--- src/rtl/nn_rgb_pkg.sv ---
// Shared types for the nn_rgb pixel path: the sideband bundle that rides alongside
// the NN datapath and the delay-pipe FSM state.
package nn_rgb_pkg;

   localparam int unsigned ADDR_W = 17;

   typedef struct packed {
      logic              vsync;
      logic              we;
      logic [ADDR_W-1:0] addr;
   } ctrl_sb_t;

   typedef enum logic {
      FILL = 1'b0,
      RUN  = 1'b1
   } dly_state_e;

endpackage

--- src/rtl/ctrl_sb_stage.sv ---
// One sideband pipeline stage: a ctrl_sb_t register plus its valid bit.
// clr_v wins over en so a flush drops the stage even while the pipe advances.
module ctrl_sb_stage
   import nn_rgb_pkg::*;
(
   input  logic     clk,
   input  logic     rst_n,
   input  logic     en,
   input  logic     clr_v,
   input  ctrl_sb_t d,
   input  logic     d_v,
   output ctrl_sb_t q,
   output logic     q_v
);

   always_ff @(posedge clk or negedge rst_n) begin
      if (!rst_n) begin
         q   <= '0;
         q_v <= 1'b0;
      end else begin
         if (en) begin
            q <= d;
         end
         if (clr_v) begin
            q_v <= 1'b0;
         end else if (en) begin
            q_v <= d_v;
         end
      end
   end

endmodule

--- src/rtl/ctrl_delay_pipe.sv ---
// Run-time selectable sideband delay pipe for the nn_rgb path: keeps vsync/we/addr
// aligned with the pixel result, holds on stall and flushes on a delay change.
module ctrl_delay_pipe #(
   parameter int unsigned ADDR_W        = nn_rgb_pkg::ADDR_W,
   parameter int unsigned MAX_DELAY     = 16,
   parameter int unsigned DEFAULT_DELAY = 7,
   parameter int unsigned DLY_W         = $clog2(MAX_DELAY + 1)
) (
   input  logic              clk,
   input  logic              rst_n,
   input  logic              en_i,
   input  logic              dly_load_i,
   input  logic [DLY_W-1:0]  dly_sel_i,
   input  logic              vsync_i,
   input  logic [ADDR_W-1:0] addr_i,
   input  logic              we_i,
   output logic              vsync_o,
   output logic [ADDR_W-1:0] addr_o,
   output logic              we_o,
   output logic              valid_o,
   output logic              busy_o,
   output logic [DLY_W-1:0]  cur_dly_o
);

   import nn_rgb_pkg::*;

   ctrl_sb_t   sb_in;
   ctrl_sb_t   sb_q     [MAX_DELAY];
   logic       v_q      [MAX_DELAY];
   ctrl_sb_t   sb_d     [MAX_DELAY];
   logic       v_d      [MAX_DELAY];
   logic       clr_v    [MAX_DELAY];

   ctrl_sb_t   tap;
   logic       tap_v;

   dly_state_e state_q, state_d;
   logic [DLY_W-1:0] cur_dly_q, cur_dly_d;
   logic [DLY_W-1:0] fill_cnt_q, fill_cnt_d;
   logic [DLY_W-1:0] dly_clamped;
   logic             fill_done;

   assign sb_in.vsync = vsync_i;
   assign sb_in.we    = we_i;
   assign sb_in.addr  = addr_i;

   // Stage 0 takes fresh input; a load with the pipe stalled must still drop its v.
   always_comb begin
      sb_d[0]  = sb_in;
      v_d[0]   = 1'b1;
      clr_v[0] = dly_load_i & ~en_i;
      for (int i = 1; i < int'(MAX_DELAY); i++) begin
         sb_d[i]  = sb_q[i-1];
         v_d[i]   = v_q[i-1];
         clr_v[i] = dly_load_i;
      end
   end

   for (genvar i = 0; i < int'(MAX_DELAY); i++) begin : g_stage
      ctrl_sb_stage u_stage (
         .clk   (clk),
         .rst_n (rst_n),
         .en    (en_i),
         .clr_v (clr_v[i]),
         .d     (sb_d[i]),
         .d_v   (v_d[i]),
         .q     (sb_q[i]),
         .q_v   (v_q[i])
      );
   end

   always_comb begin
      if (dly_sel_i == '0) begin
         dly_clamped = DLY_W'(1);
      end else if (dly_sel_i > DLY_W'(MAX_DELAY)) begin
         dly_clamped = DLY_W'(MAX_DELAY);
      end else begin
         dly_clamped = dly_sel_i;
      end
   end

   assign fill_done = (fill_cnt_q == cur_dly_q - DLY_W'(1));

   // A load takes priority over fill completion in the same cycle.
   always_comb begin
      state_d    = state_q;
      cur_dly_d  = cur_dly_q;
      fill_cnt_d = fill_cnt_q;
      if (dly_load_i) begin
         cur_dly_d  = dly_clamped;
         fill_cnt_d = en_i ? DLY_W'(1) : '0;
         state_d    = (en_i && dly_clamped == DLY_W'(1)) ? RUN : FILL;
      end else if (en_i && state_q == FILL) begin
         if (fill_done) begin
            state_d    = RUN;
            fill_cnt_d = '0;
         end else begin
            fill_cnt_d = fill_cnt_q + DLY_W'(1);
         end
      end
   end

   always_ff @(posedge clk or negedge rst_n) begin
      if (!rst_n) begin
         state_q    <= FILL;
         cur_dly_q  <= DLY_W'(DEFAULT_DELAY);
         fill_cnt_q <= '0;
      end else begin
         state_q    <= state_d;
         cur_dly_q  <= cur_dly_d;
         fill_cnt_q <= fill_cnt_d;
      end
   end

   always_comb begin
      tap   = '0;
      tap_v = 1'b0;
      for (int i = 0; i < int'(MAX_DELAY); i++) begin
         if (cur_dly_q == DLY_W'(i + 1)) begin
            tap   = sb_q[i];
            tap_v = v_q[i];
         end
      end
   end

   assign vsync_o   = tap.vsync & tap_v;
   assign we_o      = tap.we & tap_v;
   assign addr_o    = tap.addr;
   assign valid_o   = tap_v;
   assign busy_o    = (state_q == FILL);
   assign cur_dly_o = cur_dly_q;

endmodule
--- config.mk ---
export PLATFORM = asap7
export DESIGN_NAME = ctrl_delay_pipe
export DESIGN_NICKNAME = d
export VERILOG_FILES = /design/src/rtl/nn_rgb_pkg.sv /design/src/rtl/ctrl_sb_stage.sv /design/src/rtl/ctrl_delay_pipe.sv
export SDC_FILE = /design/constraint.sdc
export NUM_CORES = 1
export LEC_CHECK = 0
export BUFFER_PORTS_ARGS = -buffer_cell BUFx3_ASAP7_75t_R
export CORE_ASPECT_RATIO = 1.2
export CORE_MARGIN = 1.5
export CORE_UTILIZATION = 50
export CORNER = BC
export CTS_CLUSTER_DIAMETER = 20
export DETAILED_ROUTE_END_ITERATION = 12
export PLACE_DENSITY_LB_ADDON = 0.05
export SYNTH_ARGS = -nofsm -noshare
export SYNTH_HDL_FRONTEND = slang
export SYNTH_HIERARCHICAL = 1
export SYNTH_MINIMUM_KEEP_SIZE = 0
export SYNTH_SLANG_ARGS = --single-unit
--- constraint.sdc ---
# times in ps, capacitances in fF
create_clock -name clk -period 250 [get_ports clk]
set_input_delay 12.5 -clock clk [delete_from_list [all_inputs] [get_ports clk]]
set_output_delay 12.5 -clock clk [all_outputs]
set_load 3 [all_outputs]
--- asap7_excerpts/config.mk ---
# Some lines of asap7/config.mk
# The design's config.mk overrides what is set with ?=.
export DONT_USE_CELLS          = *x1p*_ASAP7* *xp*_ASAP7*
export DONT_USE_CELLS          += SDF* ICG*
export IO_PLACER_H             ?= M4
export IO_PLACER_V             ?= M5
export MIN_ROUTING_LAYER       ?= M2
export MIN_CLK_ROUTING_LAYER   ?= M4
export MAX_ROUTING_LAYER       ?= M7
--- asap7_excerpts/tech.lef ---
# Some lines of asap7/lef/asap7_tech_1x_201209.lef
LAYER M1
  TYPE ROUTING ;
  DIRECTION VERTICAL ;
  PITCH 0.036 ;
  WIDTH 0.018 ;
END M1
LAYER M2
  TYPE ROUTING ;
  DIRECTION HORIZONTAL ;
  WIDTH 0.018 ;
  PITCH 0.045 0.036 ;
END M2
LAYER M3
  TYPE ROUTING ;
  DIRECTION VERTICAL ;
  PITCH 0.036 ;
  WIDTH 0.018 ;
END M3
LAYER M4
  TYPE ROUTING ;
  DIRECTION HORIZONTAL ;
  PITCH 0.048 ;
  WIDTH 0.024 ;
END M4
LAYER M5
  TYPE ROUTING ;
  DIRECTION VERTICAL ;
  PITCH 0.048 ;
  WIDTH 0.024 ;
END M5
LAYER M6
  TYPE ROUTING ;
  DIRECTION HORIZONTAL ;
  PITCH 0.064 ;
  WIDTH 0.032 ;
END M6
LAYER M7
  TYPE ROUTING ;
  DIRECTION VERTICAL ;
  PITCH 0.064 ;
  WIDTH 0.032 ;
  TYPE ROUTING ;
  DIRECTION VERTICAL ;
END M7
# Some lines of asap7/lef/asap7sc7p5t_28_R_1x_220121a.lef
SITE asap7sc7p5t
  CLASS CORE ;
  SIZE 0.054 BY 0.270 ;
END asap7sc7p5t
--- asap7_excerpts/setRC.tcl ---
# Some lines of asap7/setRC.tcl
# kohm/um and fF/um, for estimates until the routed wires are extracted.
set_layer_rc -layer M2 -resistance 4.62311E-02 -capacitance 1.84542E-01
set_layer_rc -layer M3 -resistance 3.63251E-02 -capacitance 1.53955E-01
set_layer_rc -layer M4 -resistance 2.03083E-02 -capacitance 1.89434E-01
set_layer_rc -layer M5 -resistance 1.93005E-02 -capacitance 1.71593E-01
set_layer_rc -layer M6 -resistance 1.18619E-02 -capacitance 1.76146E-01
set_layer_rc -layer M7 -resistance 1.25311E-02 -capacitance 1.47030E-01
set_wire_rc -signal -resistance 3.23151E-02 -capacitance 1.73323E-01
set_wire_rc -clock -resistance 5.13971E-02 -capacitance 1.44549E-01
--- asap7_excerpts/cells.lib ---
/* Excerpt of the cell library that the flow read, with its values unchanged. Cells: for some kinds
   of gate, the type with the most total area after synthesis of run 1. It also covers part of the
   worst setup path after layout of run 1. Delay tables are given for some arcs of that path. Of an
   arc's conditions, only those that set its delay on the path are kept. Units and nominal
   conditions, the same in each file, are given once. Everything else is left out. */
/* asap7/lib/NLDM/asap7sc7p5t_AO_RVT_FF_nldm_211120.lib.gz */
library (asap7sc7p5t_AO_RVT_FF_nldm_211120) {
  delay_model : table_lookup;
  capacitive_load_unit (1,ff);
  leakage_power_unit : "1pW";
  time_unit : "1ps";
  voltage_unit : "1V";
  nom_temperature : 0;
  nom_voltage : 0.77;
  operating_conditions (PVT_0P77V_0C) {
    process : 1;
    temperature : 0;
    voltage : 0.77;
  }
  lu_table_template (delay_template_7x7_x1) {
    variable_1 : input_net_transition;
    variable_2 : total_output_net_capacitance;
  }
  cell (AO21x1_ASAP7_75t_R) {
    area : 0.08748;
    leakage_power () {
      value : 82.0151;
    }
    pin (Y) {
      direction : output;
      function : "(A1 * A2) + (B)";
      timing () {
        related_pin : "B";
        timing_sense : positive_unate;
        timing_type : combinational;
        when : "(!A1 * A2)";
        cell_fall (delay_template_7x7_x1) {
          index_1 ("5, 10, 20, 40, 80, 160, 320");
          index_2 ("0.72, 1.44, 2.88, 5.76, 11.52, 23.04, 46.08");
          values ( \
            "14.9859, 17.1689, 20.9613, 27.8794, 41.2786, 67.9014, 121.083", \
            "16.1007, 18.2854, 22.0666, 28.9953, 42.4014, 69.0261, 122.209", \
            "18.1893, 20.3957, 24.1997, 31.1317, 44.5267, 71.1549, 124.335", \
            "21.4145, 23.7052, 27.5874, 34.5734, 48.0512, 74.688, 127.859", \
            "26.231, 28.6314, 32.6428, 39.769, 53.2913, 80.0352, 133.199", \
            "33.7709, 36.3984, 40.5847, 47.8101, 61.3779, 88.0961, 141.433", \
            "45.2899, 48.1824, 52.787, 60.49, 74.245, 101.124, 154.347" \
          );
        }
      }
    }
    pin (A1) {
      direction : input;
      capacitance : 0.620008;
    }
    pin (A2) {
      direction : input;
      capacitance : 0.634173;
    }
    pin (B) {
      direction : input;
      capacitance : 0.634463;
    }
  }
}
/* asap7/lib/NLDM/asap7sc7p5t_INVBUF_RVT_FF_nldm_220122.lib.gz */
library (asap7sc7p5t_INVBUF_RVT_FF_nldm_211120) {
  lu_table_template (delay_template_7x7_x1) {
    variable_1 : input_net_transition;
    variable_2 : total_output_net_capacitance;
  }
  cell (BUFx6f_ASAP7_75t_R) {
    area : 0.1458;
    pin (Y) {
      direction : output;
      function : "A";
      timing () {
        related_pin : "A";
        timing_sense : positive_unate;
        timing_type : combinational;
        cell_rise (delay_template_7x7_x1) {
          index_1 ("5, 10, 20, 40, 80, 160, 320");
          index_2 ("2.88, 5.76, 11.52, 23.04, 46.08, 92.16, 184.32");
          values ( \
            "11.1796, 12.8783, 15.8158, 21.211, 31.6714, 52.4367, 93.878", \
            "12.7552, 14.4453, 17.3573, 22.7503, 33.1754, 54.0266, 95.4381", \
            "15.2904, 17.0001, 19.9247, 25.3504, 35.7968, 56.5456, 97.9057", \
            "18.7636, 20.5212, 23.5191, 28.9429, 39.4394, 60.216, 101.649", \
            "23.2679, 25.1298, 28.2278, 33.6601, 44.03, 64.9119, 106.453", \
            "28.7549, 30.8306, 34.1025, 39.6278, 50.11, 70.8639, 112.367", \
            "34.8474, 37.2272, 40.9109, 46.8083, 57.3144, 77.7961, 119.399" \
          );
        }
      }
    }
    pin (A) {
      direction : input;
      capacitance : 1.33316;
    }
  }
  cell (INVx1_ASAP7_75t_R) {
    area : 0.04374;
    leakage_power () {
      value : 32.6162;
    }
    pin (Y) {
      direction : output;
      function : "!A";
    }
    pin (A) {
      direction : input;
      capacitance : 0.683716;
    }
  }
}
/* asap7/lib/NLDM/asap7sc7p5t_OA_RVT_FF_nldm_211120.lib.gz */
library (asap7sc7p5t_OA_RVT_FF_nldm_211120) {
  lu_table_template (delay_template_7x7_x1) {
    variable_1 : input_net_transition;
    variable_2 : total_output_net_capacitance;
  }
  cell (OA211x2_ASAP7_75t_R) {
    area : 0.11664;
    pin (Y) {
      direction : output;
      function : "(A1 * B * C) + (A2 * B * C)";
      timing () {
        related_pin : "C";
        timing_sense : positive_unate;
        timing_type : combinational;
        when : "(A1 * A2 * B)";
        cell_fall (delay_template_7x7_x1) {
          index_1 ("5, 10, 20, 40, 80, 160, 320");
          index_2 ("1.44, 2.88, 5.76, 11.52, 23.04, 46.08, 92.16");
          values ( \
            "27.1437, 30.0481, 34.6625, 42.3958, 56.3538, 83.3534, 137.074", \
            "28.6706, 31.5883, 36.2155, 43.9349, 57.895, 84.929, 138.605", \
            "31.9513, 34.8739, 39.486, 47.2416, 61.2327, 88.2592, 141.959", \
            "39.046, 41.9706, 46.5695, 54.2892, 68.2576, 95.2904, 148.977", \
            "51.105, 54.2167, 59.0118, 66.8086, 80.8461, 107.709, 161.442", \
            "68.6112, 72.0345, 77.2663, 85.5249, 99.8177, 126.838, 180.398", \
            "94.7547, 98.6063, 104.514, 113.382, 128.08, 155.176, 208.584" \
          );
        }
      }
    }
    pin (A1) {
      direction : input;
      capacitance : 0.541166;
    }
    pin (A2) {
      direction : input;
      capacitance : 0.570419;
    }
    pin (B) {
      direction : input;
      capacitance : 0.437017;
    }
    pin (C) {
      direction : input;
      capacitance : 0.447261;
    }
  }
}
/* asap7/lib/NLDM/asap7sc7p5t_SIMPLE_RVT_FF_nldm_211120.lib.gz */
library (asap7sc7p5t_SIMPLE_RVT_FF_nldm_250407) {
  cell (NOR2x1_ASAP7_75t_R) {
    area : 0.08748;
    cell_leakage_power : 45.8729;
    leakage_power () {
      value : 45.8729;
    }
    pin (Y) {
      direction : output;
      function : "(!A * !B)";
    }
    pin (A) {
      direction : input;
      capacitance : 1.08944;
    }
    pin (B) {
      direction : input;
      capacitance : 1.10419;
    }
  }
}
/* asap7/lib/NLDM/asap7sc7p5t_SEQ_RVT_FF_nldm_220123.lib */
library (asap7sc7p5t_SEQ_RVT_FF_nldm_220123) {
  cell (DFFASRHQNx1_ASAP7_75t_R) {
    area : 0.37908;
    leakage_power () {
      value : 190.671;
    }
    pin (QN) {
      direction : output;
      function : "IQN";
    }
    pin (CLK) {
      direction : input;
      capacitance : 0.503152;
    }
    pin (D) {
      direction : input;
      capacitance : 0.623429;
    }
    pin (RESETN) {
      direction : input;
      capacitance : 0.802909;
    }
    pin (SETN) {
      direction : input;
      capacitance : 1.16446;
    }
    ff (IQN,IQNN) {
      clear : "!SETN";
      clocked_on : "CLK";
      next_state : "!D";
      preset : "!RESETN";
    }
  }
}
* Word-level counts from Yosys, hierarchy flattened
Cells that the tools add are included.
** Cells by class
- Reductions and logical operators :: 8
- Mux-type cells :: 74
- Bitwise operators :: 5
- $add $sub $neg :: 2
- Equality and inequality tests :: 18
- Magnitude comparators :: 1
** Operator list (count)
- $mux 19 :: 16
- $mux 1 :: 53
- $eq 5x4->1 const B :: 8
- $mux 5 :: 5
- $eq 5x3->1 const B :: 4
- $eq 5x1->1 const B :: 2
- $eq 5x2->1 const B :: 2
- $reduce_bool 2->1 :: 4
- $add 5x1->5 const B :: 1
- $eq 5x5->1 :: 1
- $eq 5x5->1 const B :: 1
- $gt 5x5->1 const B :: 1
- $logic_not 5->1 :: 1
- $sub 5x1->5 const B :: 1
- $and 1x1->1 :: 3
- $logic_and 1x1->1 :: 2
- $not 1->1 :: 2
- $reduce_and 2->1 :: 1
** Word-level totals
- Input bits :: 28
- Output and inout bits :: 26
- Flip-flop bits (word level) :: 331
- Word-level logic and storage cells :: 175

* Logic depth before layout (Yosys ltp)
Gate-level depths: netlist of run 1.
- Depth in word-level cells :: 18
- Mapped depth :: 9
- Gate-level depth less buffers :: 6

* Cells and area by module
Netlist of run 1, hierarchy kept.
** Modules (own cells, without submodules)
- ctrl_sb_stage :: sequential area each 7.582 um^2, area an instance 12.830 um^2, cells an instance 86, instances 16
- ctrl_delay_pipe :: sequential area each 4.170 um^2, area an instance 52.284 um^2, cells an instance 446, instances 1

* Worst setup path before layout of run 1
Ideal clock, no wire load.
- Path kind :: register -> output
- Start :: register cur_dly_q[1], in the netlist cur_dly_o[1]
- End :: output vsync_o
- Setup slack :: 12.1 ps
- Data arrival time :: 225.4 ps
- Required time :: 237.5 ps
- Cell stages (with the launch flop) :: 8
- Cells stage by stage :: DFFASRHQNx1 -> BUFx6f -> BUFx3 -> OR5x1 -> OA21x2 -> OA211x2 -> AO222x2 -> OA22x2
** On the way
- Word-level cells in the longest chain between the ends :: 18
- Elaborated cells between the ends (all ways) :: 49
- Classes of those cells :: eq/ne (16); mux (32); bitwise (1)
** RTL lines
- from (decl) :: line ctrl_delay_pipe.sv:38 : logic [DLY_W-1:0] cur_dly_q, cur_dly_d;
- from (signal assigned) :: line ctrl_delay_pipe.sv:106 : cur_dly_q <= DLY_W'(DEFAULT_DELAY);
- from (signal assigned) :: line ctrl_delay_pipe.sv:110 : cur_dly_q <= cur_dly_d;
- $eq 5x1->1 :: line ctrl_delay_pipe.sv:119 : if (cur_dly_q == DLY_W'(i + 1)) begin
- $mux 19 / $mux 1 (equally long branches) (16 in a row) :: line ctrl_delay_pipe.sv:119
- $and 1x1->1 * :: line ctrl_delay_pipe.sv:126 : assign vsync_o = tap.vsync & tap_v;
- to (decl) :: line ctrl_delay_pipe.sv:17 : output logic vsync_o,
Mark *: on every way between the ends. The rest lies on a longest branch, timed or not.

* Final worst setup path of run 1
- Start :: register cur_dly_q[3], in the netlist cur_dly_o[3]
- End :: output addr_o[10]
** On the way
- Word-level cells in the longest chain between the ends :: 17
- Elaborated cells between the ends (all ways) :: 32
- Classes of those cells :: eq/ne (16); mux (16)
** RTL lines
- $eq 5x1->1 :: line ctrl_delay_pipe.sv:119
- $mux 19 (15 in a row) :: line ctrl_delay_pipe.sv:119
- $mux 19 * :: line ctrl_delay_pipe.sv:119
- to (decl) :: line ctrl_delay_pipe.sv:18 : output logic [ADDR_W-1:0] addr_o,
Marks and branches as above.

* Use of the excerpt's cells after synthesis of run 1
** Instances and area
- DFFASRHQNx1 :: count 331, area 125.475 um^2
- NOR2x1 :: count 306, area 26.769 um^2
- AO21x1 :: count 202, area 17.671 um^2
- INVx1 :: count 330, area 14.434 um^2
- BUFx6f :: count 26, area 3.791 um^2
- OA211x2 :: count 11, area 1.283 um^2
- types not in the excerpt (37) :: count 616, area 68.147 um^2
- total :: count 1822, area 257.570 um^2

* Worst setup path after layout of run 1, arc by arc
With extracted wires. A load is pins plus wire; the timer also models wire resistance, so a delay can differ from the table's value at that load.
** Start of the path
- Path kind :: register -> output
- Launch clock arrival :: 69.6 ps
** Arc by arc
- DFFASRHQNx1 :: pins CLK -> QN, edges rise -> rise, input wire delay 0.0 ps, input transition 19.5 ps, output load 1.39 fF, cell delay 44.3 ps, output arrival 113.8 ps
- BUFx6f :: pins A -> Y, edges rise -> rise, input wire delay 0.1 ps, input transition 17.9 ps, output load 8.65 fF, cell delay 17.5 ps, output arrival 131.4 ps
- INVx5 :: pins A -> Y, edges rise -> fall, input wire delay 1.4 ps, input transition 13.5 ps, output load 8.53 fF, cell delay 9.1 ps, output arrival 142.0 ps
- AND5x2 :: pins B -> Y, edges fall -> fall, input wire delay 0.4 ps, input transition 12.5 ps, output load 5.65 fF, cell delay 24.2 ps, output arrival 166.6 ps
- BUFx6f :: pins A -> Y, edges fall -> fall, input wire delay 0.8 ps, input transition 19.6 ps, output load 5.97 fF, cell delay 17.4 ps, output arrival 184.8 ps
- AO222x2 :: pins B1 -> Y, edges fall -> fall, input wire delay 1.3 ps, input transition 10.2 ps, output load 0.73 fF, cell delay 29.1 ps, output arrival 215.2 ps
- AO21x1 :: pins B -> Y, edges fall -> fall, input wire delay 0.1 ps, input transition 9.3 ps, output load 1.63 fF, cell delay 18.6 ps, output arrival 233.8 ps
- OR5x1 :: pins B -> Y, edges fall -> fall, input wire delay 0.2 ps, input transition 11.8 ps, output load 0.64 fF, cell delay 28.6 ps, output arrival 262.5 ps
- OA211x2 :: pins C -> Y, edges fall -> fall, input wire delay 0.1 ps, input transition 10.6 ps, output load 2.34 fF, cell delay 30.5 ps, output arrival 293.1 ps
- BUFx6f :: pins A -> Y, edges fall -> fall, input wire delay 0.6 ps, input transition 14.0 ps, output load 3.27 fF, cell delay 14.7 ps, output arrival 308.4 ps
** End of the path
- Data arrival time :: 308.8 ps
- Required time :: 237.5 ps
- Setup slack :: -71.3 ps

==> run summary, run 1 <==
In this run the count of I/O pins placed on the die edge is 54. The maximum number of pins on one net before global-route repair is 110, and the remaining global-route overflow is 0. For this block, the via count after detailed routing is 18200. The checks that failed: negative setup slack. The worst setup path is of the reg2out kind.

The run gives 2744 as the layout filler cell count. For the maximum level of the CTS H-tree, the log shows 1. The synthesized instance count is 1822.

The worst IR drop on VDD is 8910 µV. At the placement stage, the worst setup path has a slack of -6.70 ps. In the final design database the tool counted 2400 nets.

The reported max-cap violation count came out at 0. The transition time at the pin with the least slew margin was 305 ps; the worst slew margin relative to its limit was 4.80%. The async set-reset flop share out of synthesis is 100%, and the via count of the first global-routing pass is 15900. The post-synthesis register bit count is 331, and the worst path arrival time is 309 ps.

By area the synthesized netlist is led by DFFASRHQNx1 (49%), NOR2x1 (10%), AO21x1 (6.9%), AO21x2 (6.3%), INVx1 (5.6%). At the later pin of the worst-skew pair, clock insertion delay measures 70 ps. The die is 27.9 µm tall. The first global-routing pass estimated 8580 µm of wire. Detailed routing placed a total of 2700 µm of wire on M3. Cells with a size suffix above 1 make up 28.5% of the layout. STA classifies the critical path startpoint as a flop. After the first detailed-routing iteration, the DRC count stood at 655. Global routing used 9.92% of the available tracks. The run gives 6.00 ps as the setup clock skew after layout. No sink is reached through more buffers than the 3 on the longest clock path. Wire segments on M4 add up to 538 µm in the final route. The average instance in the mapped netlist occupies 0.141 µm². The repair_antennas step left the layout with diodes totalling 0. Endpoint kind of the worst setup timing path: an output pin.

The run gives 0 as the remaining number of nets flagged by the antenna check after routing. For this design the static power due to leakage is 154 nW. Subtracting the final worst setup slack from the clock period gives 321 ps.

The number of placement rows is 91, and the post-DP HPWL is 3730 µm. The vias per cell was 7.08. After synthesis the cells add up to 258 µm².

The run finished, with violations left. The tools report the required time at the endpoint of the critical path as 238 ps. The count of clock tree sinks came out at 331.

Clock-pin slew on the worst setup and hold paths: 19 ps. After detailed routing, the average wire length per cell comes to 2.18 µm. The wire length on M2 is 2270 µm. The total die area is 661 µm², and the total of buffers placed on input and output ports is 53. The logs give 43 for the number of distinct library cell variants in the gate-level netlist after synthesis and 50.7% for the starting density of the core.

Area share of the largest cell type after synthesis: 48.7%. The die is 23.7 µm wide. The share of the Yosys chip area taken by registers is 48.7%.

During synthesis, Yosys emitted a total of 48 warnings. The cell taking the most area after synthesis is DFFASRHQNx1. The run gives 0 as the number of max-slew violations in the final report. Of the available clock period, the critical path in the final layout requires 129%. In this run the power density over the cells is 16000 nW/µm².

The run gives 0 as the count of unresolved DRC violations after routing. The placed instances occupy a cell area of 279 µm². Area added between synthesis and finish: 18.1%. The tree is rooted in a BUFx8. Setup repair after global routing could not meet its margin everywhere.

The final estimated routing congestion in global placement was 0.589. The kind of path behind the tightest hold check was in2reg. After floorplanning, the core was sized to cover 508 µm².

Commonest register cell after synthesis: DFFASRHQNx1. TritonCTS built the clock tree. The pre-antenna-repair detailed-routing pass consisted of 4 iterations. The run gives 0 as the final hold violation count. Once layout is done, the placed cells without fillers occupy 304 µm².

Static timing analysis puts the maximum clock frequency at 3.11 GHz. The final critical-path setup slack is -71.3 ps. The tools report the count of endpoints failing setup in the final report as 20. In this run the worst path has a maximum fanout of 9.

For this block, the routed nets add up to 5610 µm of wire. Counting the buffers created by CTS gives 18.
## critical path: stages (launching register included)
cell         delay (ps)
DFFASRHQNx1          44
BUFx6f               17
INVx5                 9
AND5x2               24
BUFx6f               17
AO222x2              29
AO21x1               19
OR5x1                29
OA211x2              30
BUFx6f               15
## path summary, 6_finish.rpt
kind | start | endpoint | slack, ps | cells past startpoint
min in group asynchronous | rst_n | g_stage[14].u_stage/q[5] | 10 | 6
max in group asynchronous | rst_n | cur_dly_o[2] | 140 | 6
worst max register to register | cur_dly_o[2] | fill_cnt_q[4] | 15 | 8
worst min register to register | g_stage[2].u_stage/q[3] | g_stage[3].u_stage/q[3] | 46 | 2
worst min-delay path | addr_i[3] | g_stage[0].u_stage/q[3] | 2 | 6
worst max-delay path | cur_dly_o[3] | addr_o[10] | -71 | 9
## timing repair
| action | in CTS | in global routing |
|---|---|---|
| pin swaps | 25 | 35 |
| hold buffers | 120 | 0 |
| hold endpoints to repair | 129 | 0 |
| setup endpoints to repair | 20 | 20 |
| cloned | 8 | 5 |
| setup buffers | 27 | 13 |
## logic make-up (layout without fill, tap and decap cells)
logic type	count (synthesis)	count (layout)	share of synthesized area (%)
compound gates	561	561	23.3
xor+xnor	7	7	0.436
buf+inv	448	687	11.0
flops	331	331	48.7
other cells	17	332	0.289
simple gates	458	466	16.2
## registers in the layout, summed over array words and instances, names as in the netlist
signal / count
state_q: 1
g_stage.u_stage/q: 304
g_stage.u_stage/q_v: 16
fill_cnt_q: 5
cur_dly_o: 5
## layer usage
layer | vias up | track usage, % | share of wire, %
M6 | 2 | 0 | 0
M3 | 1113 | 19.7 | 48
M7 | - | 0 | 0
M4 | 92 | 1.85 | 9.6
M2 | 10200 | 25.7 | 41
M1 | 6762 | - | -
M5 | 2 | 1.40 | 1.7
## placed cells by master (no fill, tap or decap), types with 7 or more instances in the layout
cell	synthesis	final
OR4x1	21	21
AO21x1	202	199
NOR2x1	306	306
AND4x1	20	20
AND3x4	0	7
NAND2x1	22	21
OR2x2	32	32
BUFx6f	26	80
OA22x2	10	10
AND2x2	10	7
AOI21x1	24	24
AO21x2	160	163
INVx1	330	330
INVx4	2	7
DFFASRHQNx1	331	331
TIEHIx1	17	332
AND3x1	11	9
OAI22x1	7	7
AND2x4	3	8
BUFx16f	0	16
OA211x2	11	11
AO222x2	22	22
BUFx3	26	114
BUFx2	43	119
AO221x1	31	31
OA21x2	37	37
AO32x1	42	42
## area by class of cell
cell class	instances	area (µm²)	share of cell area [%]
clock buffer	22	6.36	2.09
timing repair buffer	320	31.3	10.3
inverter	335	14.9	4.90
tie	332	14.5	4.77
sequential	331	125	41.2
clock inverter	10	1.06	0.350
tap	182	5.31	1.74
multi-input combinational	1034	105	34.6
## stage by stage
stage	setup TNS, ps	utilization, %	hold WS (ps)	std cells	total power (W)
after floorplan	0	-	-13.3	2137	0.00307
after global placement	-25.9	54.9	25.6	2362	0.00329
after detailed placement	-39.7	54.9	25.7	2362	0.00330
after CTS	-1316	59.3	0.307	2549	0.00485
after global routing	-1476	59.9	1.10	2566	0.00502
final	-1288	59.9	1.61	2566	0.00487
## Yosys cell counts, types with 4 or more instances
cell type and count:
OAI22x1 7, NAND2x1 22, AND5x1 8, BUFx3 26, OA22x2 10, BUFx2 43, AND3x1 11, AND2x2 10
NOR3x1 4, AO221x1 31, OAI21x1 4, AOI21x1 24, INVx1 330, BUFx6f 26, OR5x1 7, AND4x1 20
DFFASRHQNx1 331, OR4x1 21, OA211x2 11, OA31x2 5, OR3x1 6, AND3x2 5, OA21x2 37, OR2x2 32
NOR2x1 306, XNOR2x2 4, AO22x1 4, BUFx12f 16, AO32x1 42, TIEHIx1 17, AO21x1 202, AO21x2 160
AO222x2 22
## where the power goes
part / internal [W] / switching, W / total [W]
combinational: 0.000643 / 0.000677 / 0.00132
clock: 0.000744 / 0.000730 / 0.00147
sequential: 0.00185 / 0.000226 / 0.00207
total: 0.00323 / 0.00163 / 0.00487
Power figures use the tool's default switching activity.
==> inputs of run 2 (changes only) <==
--- a/config.mk
+++ b/config.mk
@@ -7,12 +7,13 @@
 export LEC_CHECK = 0
 export BUFFER_PORTS_ARGS = -buffer_cell BUFx3_ASAP7_75t_R
 export CORE_ASPECT_RATIO = 1.2
-export CORE_MARGIN = 1.5
+export CORE_MARGIN = 1
 export CORE_UTILIZATION = 50
 export CORNER = BC
 export CTS_CLUSTER_DIAMETER = 20
 export DETAILED_ROUTE_END_ITERATION = 12
 export PLACE_DENSITY_LB_ADDON = 0.05
+export RECOVER_POWER = 100
 export SYNTH_ARGS = -nofsm -noshare
 export SYNTH_HDL_FRONTEND = slang
 export SYNTH_HIERARCHICAL = 1
==> constraint.sdc (replaced) <==
# times in ps, capacitances in fF
create_clock -name clk -period 270 [get_ports clk]
set_input_delay 13.5 -clock clk [delete_from_list [all_inputs] [get_ports clk]]
set_output_delay 13.5 -clock clk [all_outputs]
set_load 3 [all_outputs]
==> run 2 against run 1 <==
Largest power group unchanged; combinational power is 9% lower; utilization fell by 0.85 points; the run ends with max-capacitance violations, max-slew violations, negative setup slack unresolved; cell count decreased by 1.1%; non-clock buffer count decreased by 29; register-to-register slack improved by 22 ps; clock skew up 0.43 ps.
==> run summary, run 2 (synthesis results as in run 1) <==
The run finished, with violations left. The checks that failed: max-capacitance violations, max-slew violations, negative setup slack. The total of buffers placed on input and output ports was 53 (unchanged); the count of endpoints failing setup in the final report was 29 (+45%). The worst path arrival time is 313 ps (+4 ps), and the clock network fraction of total power is 30.4% (about the same).

The number of placement rows is 91 (unchanged). The routed wire length was 5480 µm (-2.3%). Global-route wire length before repair: 8410 µm (-2.0%). The count of inserted antenna diode cells is 0 (unchanged). In this run the clock root is driven by a BUFx8. The tools report the number of nets in the final layout as 2371 (-1.2%).

Core area: 508 µm² (unchanged). The logs give 3 (+3) for the reported max-cap violation count and 50.7% (unchanged) for the starting density of the core. The final design area excluding fillers came out at 300 µm² (-1.4%).

The type of the worst setup path is reg2out. The tools report the maximum clock frequency as 3.06 GHz. The routed wire length per instance is 2.16 µm (-1.2%). The worst slack at placement was 5.35 ps (+12.1 ps).

The number of max-slew violations in the final report is 308 (+308), and the worst slew margin relative to its limit is -27.3% (-32 points). Kind of path behind the tightest hold check: in2reg. For the maximum clock insertion buffer count, the log shows 3 (unchanged).

Leaving out fill and tap cells, the most frequent cell in the layout is TIEHIx1. The total internal power came out at 0.00300 W (-7.1%). The setup clock skew after layout is 6.43 ps (+0.430 ps). The run gives 3450 µm (-7.7%) as the post-DP HPWL. The switching share of power was 33.1% (-0.51 points); the transition time at the pin with the least slew margin was 407 ps (+103 ps). Startpoint type of the worst setup path: a flop. The run gives 1 (unchanged) as the maximum level of the CTS H-tree. Final estimated routing congestion in global placement: 0.566 (-3.9%). The remaining number of nets flagged by the antenna check after routing came out at 0 (unchanged).

The final hold violation count is 0 (unchanged). The M4 wire length was 517 µm (-3.9%); the remaining global-route overflow was 0 (unchanged). The tools report the wire length on M2 as 2270 µm (+0.13%).

Setup repair after global routing could not meet its margin everywhere. The tools report the count of TritonRoute iterations in the first routing pass as 4 (unchanged). The tools report the total die area as 610 µm² (-7.7%). Clock-pin slew on the worst setup and hold paths: 16 ps (-4 ps). Required time at the endpoint of the critical path: 257 ps (+19 ps). The count of clock tree sinks is 331 (unchanged). The worst path uses 121% of the clock period. The endpoint kind of the worst setup timing path is an output pin. The first-iteration detailed-routing DRC count was 715 (+9.2%); the final critical-path setup slack was -56.4 ps (+14.8 ps). The run gives 15600 (-1.6%) as the via count of the first global-routing pass.

The share of layout cells above drive strength 1 came out at 27.7% (-0.75 points). Compared with the post-synthesis result, the final layout area differs by 16.4%. The instance count along the most critical hold path works out to 6 (unchanged). The total routing resource utilization after global routing came out at 10.5% (+0.63 points). In the layout the commonest cells are TIEHIx1 (332), DFFASRHQNx1 (331), INVx1 (330).

The minimum hold slack was 3.51 ps (+1.90 ps). TritonCTS built the clock tree. The vias per cell is 7.11 (+0.48%), and the power density relative to cell area is 15000 nW/µm² (-6.5%). The logs give 0 (unchanged) for the count of unresolved DRC violations after routing and 0.00449 W (-7.8%) for the overall power of the completed layout.

The die width is 22.7 µm (-4.2%), and the length in cells of the worst reg-to-reg path is 8 (unchanged). The maximum fanout along the worst path is 9 (unchanged). The run gives 150 nW (-2.6%) as the cell leakage power. For the finished layout, the period the worst path requires is 326 ps. The post-route core utilization is 59.0% (-0.85 points), and the reported net switching power is 0.00148 W (-9.2%). The sequential fraction of design power is 42.8% (+0.2 points). The flip-flop count of the largest register, all copies and words added works out to 304 (unchanged).

Y dimension of the die: 26.9 µm (-3.6%). For the clock latency reported for the late side of the worst-skew pair, the log shows 69 ps (about the same). The logs give 54 (unchanged) for the total I/O pin count and 275 µm² (-1.6%) for the instance area at placement.

The logs give 2610 µm (-3.0%) for the M3 wire length and 26.8% (-0.3 points) for the proportion of power drawn by combinational gates. The tools report the total number of vias as 18000 (-0.66%). The tools report the worst IR drop on VDD as 8240 µV (-7.5%). Register ranked first by flip-flop count: g_stage.u_stage/q. The largest registers in the layout are g_stage.u_stage/q x304, g_stage.u_stage/q_v x16. The logs give 107 (-2.7%) for the maximum number of pins on one net before global-route repair and 18 (unchanged) for the TritonCTS buffer count.
run 2: changes by cell type in the layout (fill, tap and decap cells not counted), moves of 5 or more:
cell    delta
BUFx6f    -30
BUFx2     +26
BUFx4f     +5
BUFx3     -27
run 2: power groups by stage:
| stage | Sequential [W] | Combinational [W] | Clock (W) |
|---|---|---|---|
| after floorplan | 0.00193 | 0.000913 | 0 |
| after global placement | 0.00195 | 0.00106 | 0 |
| after detailed placement | 0.00195 | 0.00107 | 0 |
| after CTS | 0.00192 | 0.00118 | 0.00138 |
| after global routing | 0.00193 | 0.00126 | 0.00143 |
| final | 0.00192 | 0.00120 | 0.00137 |
run 2: final timing paths:
kind	startpoint	end	slack, ps
hold / removal	vsync_i	g_stage[0].u_stage/q[18]	4
setup reg to reg	cur_dly_o[2]	fill_cnt_q[0]	37
hold reg to reg	g_stage[3].u_stage/q[17]	g_stage[4].u_stage/q[17]	47
min in group asynchronous	rst_n	g_stage[12].u_stage/q[17]	20
setup / recovery	cur_dly_o[1]	addr_o[3]	-56
max in group asynchronous	rst_n	cur_dly_o[0]	108
run 2: per-stage QoR:
stage               instances  TNS, ps
floorplan                2137        0
global placement         2313        0
detailed placement       2313        0
CTS                      2513    -1027
global route             2537    -1214
finish                   2537    -1038
run 2: per-layer routing:
layer	up-vias	GRT usage (%)	share of wire [%]
M5	0	1.36	1.3
M7	-	0	0
M6	0	0	0
M3	1066	20.2	48
M1	6704	-	-
M4	61	1.72	9.4
M2	10200	28.8	42
run 2: final cells by class:
cell class              count  area, µm²
fillers                  2670        208
clock buffers              27       6.81
inverters                 335       14.9
multi-input cells        1034        106
tie cells                 332       14.5
repair buffers            291       26.8
flip-flops and latches    331        125
well taps                 182       5.31
clock inverters             5      0.423
run 2: worst max-delay path: stages, from the launching register on:
cell,delay [ps]
DFFASRHQNx1,47
BUFx3,21
BUFx6f,15
BUFx3,18
AND5x1,18
OR4x1,27
OA22x2,21
OR5x1,31
OA211x2,30
BUFx6f,14
run 2: repair_timing:
item,in CTS,in global routing
cloned,13,3
setup buffers,40,16
endpoints found under the hold margin,339,5
endpoints found under the setup margin,20,20
pin swaps,20,33
hold buffers,115,5
gates resized for setup,78,20
